===== src/rtl/fin_edge_meter.sv =====
// Counts synchronized rising edges of fin over a win_len-cycle window; result via valid/ready.
// Define FIN_BOTH_EDGE_EN to count both rising and falling edges.
module fin_edge_meter #(
   parameter int unsigned CNT_W       = 16,
   parameter int unsigned WIN_W       = 16,
   parameter int unsigned SYNC_STAGES = 2
) (
   input  logic             clk,
   input  logic             rst_n,
   input  logic             fin,
   input  logic [WIN_W-1:0] win_len,
   input  logic             start,
   output logic             busy,
   output logic [CNT_W-1:0] cnt_out,
   output logic             cnt_valid,
   input  logic             cnt_ready,
   output logic             overflow
);

   typedef enum logic [1:0] {
      ST_IDLE,
      ST_MEASURE,
      ST_HOLD
   } state_e;

   state_e                 state_q, state_d;
   logic [SYNC_STAGES-1:0] sync_q;
   logic                   fin_s;
   logic                   fin_d_q;
   logic                   edge_p;
   logic [WIN_W-1:0]       win_q, win_d;
   logic [CNT_W-1:0]       cnt_q, cnt_d;
   logic                   ovf_q, ovf_d;

   assign fin_s = sync_q[SYNC_STAGES-1];

`ifdef FIN_BOTH_EDGE_EN
   assign edge_p = fin_s ^ fin_d_q;
`else
   assign edge_p = fin_s & ~fin_d_q;
`endif

   // Synchronizer and edge history run in every state so a window starts with settled history.
   always_ff @(posedge clk or negedge rst_n) begin
      if (!rst_n) begin
         sync_q  <= '0;
         fin_d_q <= 1'b0;
      end else begin
         sync_q  <= {sync_q[SYNC_STAGES-2:0], fin};
         fin_d_q <= fin_s;
      end
   end

   always_ff @(posedge clk or negedge rst_n) begin
      if (!rst_n) begin
         state_q <= ST_IDLE;
         win_q   <= '0;
         cnt_q   <= '0;
         ovf_q   <= 1'b0;
      end else begin
         state_q <= state_d;
         win_q   <= win_d;
         cnt_q   <= cnt_d;
         ovf_q   <= ovf_d;
      end
   end

   always_comb begin
      state_d = state_q;
      win_d   = win_q;
      cnt_d   = cnt_q;
      ovf_d   = ovf_q;
      case (state_q)
         ST_IDLE: begin
            if (start) begin
               win_d   = win_len;
               cnt_d   = '0;
               ovf_d   = 1'b0;
               state_d = (win_len == '0) ? ST_HOLD : ST_MEASURE;
            end
         end
         ST_MEASURE: begin
            win_d = win_q - WIN_W'(1);
            if (edge_p) begin
               // Overflow marks an edge lost because the count was already full.
               if (&cnt_q) ovf_d = 1'b1;
               else        cnt_d = cnt_q + CNT_W'(1);
            end
            if (win_q == WIN_W'(1)) state_d = ST_HOLD;
         end
         ST_HOLD: begin
            if (cnt_ready) state_d = ST_IDLE;
         end
         default: state_d = ST_IDLE;
      endcase
   end

   assign busy      = (state_q != ST_IDLE);
   assign cnt_valid = (state_q == ST_HOLD);
   assign cnt_out   = cnt_q;
   assign overflow  = ovf_q;

endmodule


===== config.mk =====
export PLATFORM = ihp-sg13g2
export DESIGN_NAME = fin_edge_meter
export DESIGN_NICKNAME = d
export VERILOG_FILES = /design/src/rtl/fin_edge_meter.sv
export SDC_FILE = /design/constraint.sdc
export NUM_CORES = 1
export LEC_CHECK = 0
export BUFFER_PORTS_ARGS = -buffer_cell sg13g2_buf_2
export CORE_MARGIN = 22
export CORE_UTILIZATION = 57
export DETAILED_ROUTE_END_ITERATION = 10
export PLACE_DENSITY = 0.81
export SLEW_MARGIN = 5
export SYNTH_ARGS = -nofsm -noshare
export SYNTH_HDL_FRONTEND = slang
export SYNTH_SLANG_ARGS = --single-unit

===== constraint.sdc =====
create_clock -name clk -period 1.6 [get_ports clk]
set_clock_uncertainty 0.1 [all_clocks]
set_input_delay 0.08 -clock clk [delete_from_list [all_inputs] [get_ports clk]]
set_output_delay 0.08 -clock clk [all_outputs]
set_load 0.01 [all_outputs]

==> results of run 1 <==
[synthesized netlist by cell type (4+ instances only)]
master and n:
a21oi_1 21, and4_1 4, a221oi_1 7, dfrbpq_1 38
nor2_1 25, inv_1 15, nand3_1 15, nor2b_1 7
nor4_1 7, nor3_1 13, a22oi_1 14, buf_1 7
nand4_1 8, nand2_1 25, nand2b_1 9, o21ai_1 33
or4_1 4, a21o_1 5
[layout make-up]
type	instances	area, um^2
Timing Repair Buffer	73	682
Sequential cell	38	1860
Multi-Input combinational cell	216	2120
Clock inverter	2	10.9
Clock buffer	9	131
Inverter	15	81.6
Fill cell	355	2180
[worst reg2reg max path, stage delays in order (launching register included)]
cell,delay (ns)
dfrbpq_1,0.25
nand4_1,0.17
buf_1,0.16
nor4_1,0.28
nand3_1,0.16
a21oi_1,0.11
o21ai_1,0.07
[flip-flops by register name, summed over array words and instances (netlist names)]
signal and cells:
cnt_out 16, win_q 16, state_q 2, sync_q 2, fin_d_q 1, overflow 1
[worst max path at each step]
stage,from,endpoint,slack (ns)
2_1_floorplan,win_q[0],win_q[14],0.30
5_1_grt,win_q[4],win_q[14],0.04
4_1_cts,cnt_out[1],cnt_out[12],0.21
3_3_place_gp,win_q[4],win_q[14],0.29
3_5_place_dp,cnt_out[1],cnt_out[12],0.22
6_report,cnt_out[1],cnt_out[12],0.18
[metal layers]
metal | GRT usage | routed length, um | vias up
Metal5 | 0 | 0 | -
Metal4 | 0 | 232 | 0
Metal3 | 0.113 | 3740 | 56
Metal2 | 0.202 | 4710 | 1041
Metal1 | - | - | 1206
[power by group through the flow]
stage	logic (uW)	clock network, uW	registers (uW)
floorplan	725	0	1900
global placement	1010	0	1940
detailed placement	1020	0	1960
CTS	1040	435	1950
global route	1180	475	1980
finish	1050	421	1950
[logic make-up (layout without fill, tap and decap cells)]
group / count (synthesis) / count (layout) / synth area share
AOI/OAI and AO/OA: 80 / 80 / 0.194
xor gates and xnor gates: 3 / 3 / 0.0104
buffers and inverters: 26 / 99 / 0.0444
DFF: 38 / 38 / 0.447
muxes: 2 / 2 / 0.00871
and+or+nand+nor: 131 / 131 / 0.296
[per-stage QoR]
stage	total power [uW]	cells	hold slack, ns	setup slack (ns)	util
2_1_floorplan	2630	280	0.0122	0.301	-
3_3_place_gp	2950	334	0.0712	0.289	0.653
3_5_place_dp	2990	334	0.0720	0.223	0.653
4_1_cts	3420	352	0.00865	0.210	0.690
5_1_grt	3630	353	0.00162	0.0351	0.692
6_report	3420	353	0.0214	0.185	0.692
==> metrics.yaml, run 1 <==
status:
  status: "complete, no violations"
critical_path:
  crit_slowest_cell: "nor4_1"
  crit_arrival_ns: 1.42
  timing.critical_path.buf_inv: 1
  crit_path_end_kind: "flip-flop"
  worst_ep_required_time_ns: 1.61
  rr_startpoint: "cnt_out[1]"
  r2r_cells: 6
  crit_chain: "nand4_1 > buf_1 > nor4_1 > nand3_1 > a21oi_1 > o21ai_1"
  worstReg2RegEnd: "cnt_out[12]"
  critical_path_depth: 6
  crit_path_max_incr_delay_ns: 0.28
  critical-path-top-delay-family: "simple AND/OR/NAND/NOR gates"
  critPathKind: "flip-flop to flip-flop"
  rrSetupSlack_ns: 0.18
  crit_fanout: 7
  critPathLaunchType: "flip-flop"
layout:
  drive_above_1_share: 0.156
  num-nets-final: 374
  design_area_um2: 4890
  antenna_cells: 0
  syn_to_final_growth_pct: 17.3
  layout_commonest_cell: "buf_2"
  final_cell_mix: "buf_2, dfrbpq_1, o21ai_1"
power:
  leakage_uw: 0.161
  pwr-share-comb: 0.306
  powerDensity_nw_per_um2: 699
  internal-power_uw: 2340
  irDropWorstVdd_mv: 6.39
  swShare: 0.315
  pwr-share-clk: 0.123
  seq_power_share: 0.571
  p_sw_uw: 1080
floorplan:
  core-area_um2: 7070
  die_h_um: 130
  tap_cells: 0
  dieArea_um2: 16800
  initial_core_util: 0.590
  io_pins: 40
  dieWidth_um: 130
  fp-row-count: 22
hold_path:
  holdPathStages: 3
  hold_path_end: "win_q[6]"
  hold_class: "input pin to flip-flop"
  worst_hold_startpoint: "win_len[6]"
cts:
  cts_inserted_buffers: 9
  post-cts-setup-buffers: 0
  cts.repair.resized: 0
  clock_sinks: 38
  clk_pin_slew_ns: 0.04
  cts_root_buf: "buf_4"
  htree_levels: 3
  cts_hold_buf: 7
  cts_tree: "built"
  clockBufferDepth: 2
  clk_latency_ns: 0.23
logic_synthesis:
  synth_cell_types: 31
  ys_seq_elements: 38
  synth_fp_nets: 301
  yosysTopAreaCellShare: 0.447
  ys.flop_type: "dfrbpq_1"
  synthTopCellsByArea: "dfrbpq_1, o21ai_1, a21oi_1"
  synthCells: 280
  syn-cell-area_um2: 4170
  syn_area_per_cell_um2: 14.9
  ys_seq_area_frac: 0.447
  synth_top_area_cell: "dfrbpq_1"
  yosysWarnings: 1
grt:
  grt_pass1_vias: 2252
  antenna_found_initial: 0
  track_usage: 0.0760
  grt_pass1_wl_mm: 13.9
  grt_overflow: 0
  grt_max_degree: 9
routing:
  firstDrtPassIters: 4
  antenna_left: 0
  drc: 0
  via_count: 2303
  first_iter_violations: 193
  wirelength_mm: 8.68
  viasPerCell: 6.52
  wl_per_cell_um: 24.6
sta:
  max_freq_ghz: 0.707
  final_max_slew_viol_count: 0
  finalCriticalPeriod_ns: 1.42
  drv_fanout: 0
  post-route-period-util: 0.884
  slew_headroom: 0.846
  rsz0062_at_grt: "no"
  setup_violations: 0
  hold_violations: 0
  fin_tns_setup_ns: 0
  worst_pin_slew_ns: 0.386
placed_design:
  post_dp_cell_area_um2: 4620
  gp_congestion: 0.483
  dp_hpwl_mm: 6.88
  io_buffers: 39
run:
  maxCapViolations: 0
(Power assumes the default switching activity.)
==> run 2: changes to the inputs <==
--- a/config.mk
+++ b/config.mk
@@ -7,9 +7,9 @@
 export LEC_CHECK = 0
 export BUFFER_PORTS_ARGS = -buffer_cell sg13g2_buf_2
 export CORE_MARGIN = 22
-export CORE_UTILIZATION = 57
+export CORE_UTILIZATION = 49
 export DETAILED_ROUTE_END_ITERATION = 10
-export PLACE_DENSITY = 0.81
+export PLACE_DENSITY = 0.71
 export SLEW_MARGIN = 5
 export SYNTH_ARGS = -nofsm -noshare
 export SYNTH_HDL_FRONTEND = slang
==> run 2 against run 1 <==
  * First-iteration DRC count fell by 17%
  * Critical path type unchanged
  * Sequential share of layout area rose by 0.057 points
  * Wire length rose by 5.0%
  * Die area rose by 11%
  * Clock-buffer cell count did not move
  * Largest cell class unchanged
==> metrics.yaml, run 2 (same netlist as run 1, synthesis figures left out) <==
status:
  status: "complete, no violations"
grt:
  track_usage: 0.0703  # -0.00565
  grt_pass1_vias: 2294  # +1.9%
  grt_pass1_wl_mm: 14.3  # +2.7%
  grt_overflow: 0  # unchanged
  antenna_found_initial: 0  # unchanged
  grt_max_degree: 9  # unchanged
sta:
  max_freq_ghz: 0.696  # -1.6%
  hold_violations: 0  # unchanged
  slew_headroom: 0.850  # +0.00350
  fin_tns_setup_ns: 0  # unchanged
  setup_violations: 0  # unchanged
  final_max_slew_viol_count: 0  # unchanged
  rsz0062_at_grt: "no"
  post-route-period-util: 0.899  # +0.0141
  worst_pin_slew_ns: 0.377  # -0.00877 ns
  drv_fanout: 0  # unchanged
  layout_setup_ws_ns: 0.162  # -0.0226 ns
  finalCriticalPeriod_ns: 1.44  # +0.0226 ns
layout:
  drive_above_1_share: 0.153  # -0.00283
  layout_commonest_cell: "buf_2"
  final_cell_mix: "buf_2, dfrbpq_1, o21ai_1"
  antenna_cells: 0  # unchanged
  num-nets-final: 374  # unchanged
  syn_to_final_growth_pct: 17.1
power:
  powerDensity_nw_per_um2: 703  # +0.58%
  swShare: 0.320  # +0.00474
  power.total_uw: 3430  # +0.43%
  leakage_uw: 0.234  # +45%
  irDropWorstVdd_mv: 8.95  # +40%
  p_sw_uw: 1100  # +1.9%
  pwr-share-clk: 0.124  # about the same
  internal-power_uw: 2330  # -0.27%
  seq_power_share: 0.566  # -0.005
  pwr-share-comb: 0.310  # +0.004
floorplan:
  die_h_um: 136  # +5.2%
  initial_core_util: 0.501  # -0.0888
  tap_cells: 0  # unchanged
  dieArea_um2: 18600  # +11%
  io_pins: 40  # unchanged
  dieWidth_um: 136  # +5.2%
  fp-row-count: 24  # +9.1%
  core-area_um2: 8320  # +18%
placed_design:
  dp_hpwl_mm: 7.05  # +2.5%
  io_buffers: 39  # unchanged
  gp_congestion: 0.487  # +0.75%
  place_worst_setup_slack_ns: 0.206  # -0.0169 ns
cts:
  clockBufferDepth: 2  # unchanged
  cts_tree: "built"
  cts_root_buf: "buf_4"
  clk_pin_slew_ns: 0.05  # about the same
  clock_sinks: 38  # unchanged
  clk_latency_ns: 0.23  # about the same
  htree_levels: 3  # unchanged
  cts_inserted_buffers: 9  # unchanged
  post-cts-setup-buffers: 0  # unchanged
routing:
  antenna_left: 0  # unchanged
  wirelength_mm: 9.12  # +5.0%
  viasPerCell: 6.66  # +2.0%
  drc: 0  # unchanged
  wl_per_cell_um: 25.8  # +5.0%
  via_count: 2350  # +2.0%
  first_iter_violations: 161  # -17%
  firstDrtPassIters: 4  # unchanged
hold_path:
  hold_class: "input pin to flip-flop"
critical_path:
  critPathKind: "flip-flop to flip-flop"
  crit_path_end_kind: "flip-flop"
  crit_fanout: 8  # +1
  crit_arrival_ns: 1.42  # about the same
  worst_ep_required_time_ns: 1.58  # -0.03 ns
  critPathLaunchType: "flip-flop"
run:
  maxCapViolations: 0  # unchanged
[run 2: metrics by stage]
step	instance area, um^2	utilization	instances	hold WS [ns]
detailed placement	4610	0.554	334	0.0719
floorplan	4170	-	280	0.0122
CTS	4860	0.585	352	0.00171
global route	4880	0.587	353	0.0168
global placement	4610	0.554	334	0.0714
finish	4880	0.587	353	0.0252
[run 2: path summary, 6_finish.rpt]
check	cells past startpoint	slack [ns]	start	endpoint
worst max-delay path	5	0.16	state_q[1]	cnt_out[14]
worst min-delay path	3	0.03	win_len[6]	win_q[6]
worst max register to register	5	0.16	state_q[1]	cnt_out[14]
worst min register to register	0	0.10	sync_q[0]	sync_q[1]
max in group asynchronous	4	0.58	rst_n	win_q[1]
min in group asynchronous	2	0.36	rst_n	cnt_out[7]
[run 2: metal layers]
metal / global-route usage / vias to the layer above / wire (um)
Metal1: - / 1198 / -
Metal5: 0 / - / 0
Metal4: 0 / 0 / 332
Metal3: 0.106 / 63 / 3910
Metal2: 0.186 / 1089 / 4880
[run 2: layout make-up]
| cell class | count | area (um^2) |
|---|---|---|
| Multi-Input combinational cell | 216 | 2120 |
| Fill cell | 473 | 3440 |
| Clock inverter | 2 | 10.9 |
| Sequential cell | 38 | 1860 |
| Timing Repair Buffer | 73 | 675 |
| Inverter | 15 | 81.6 |
| Clock buffer | 9 | 131 |
[run 2: critical path, stage by stage, from the launching register on]
cell	delay, ns
dfrbpq_1	0.25
nor2b_1	0.27
a22oi_1	0.34
nor4_2	0.20
nor2_1	0.07
a221oi_1	0.08
[run 2: repair_timing]
item,4_1_cts,5_1_grt
hold buffers,7,1
resized for setup,0,0
hold endpoints to repair,11,1
[run 2: power by group through the flow]
stage | registers, uW | logic (uW) | clock network, uW
2_1_floorplan | 1900 | 725 | 0
3_3_place_gp | 1940 | 1030 | 0
3_5_place_dp | 1950 | 1040 | 0
4_1_cts | 1940 | 1060 | 436
5_1_grt | 1980 | 1200 | 473
6_report | 1940 | 1060 | 425
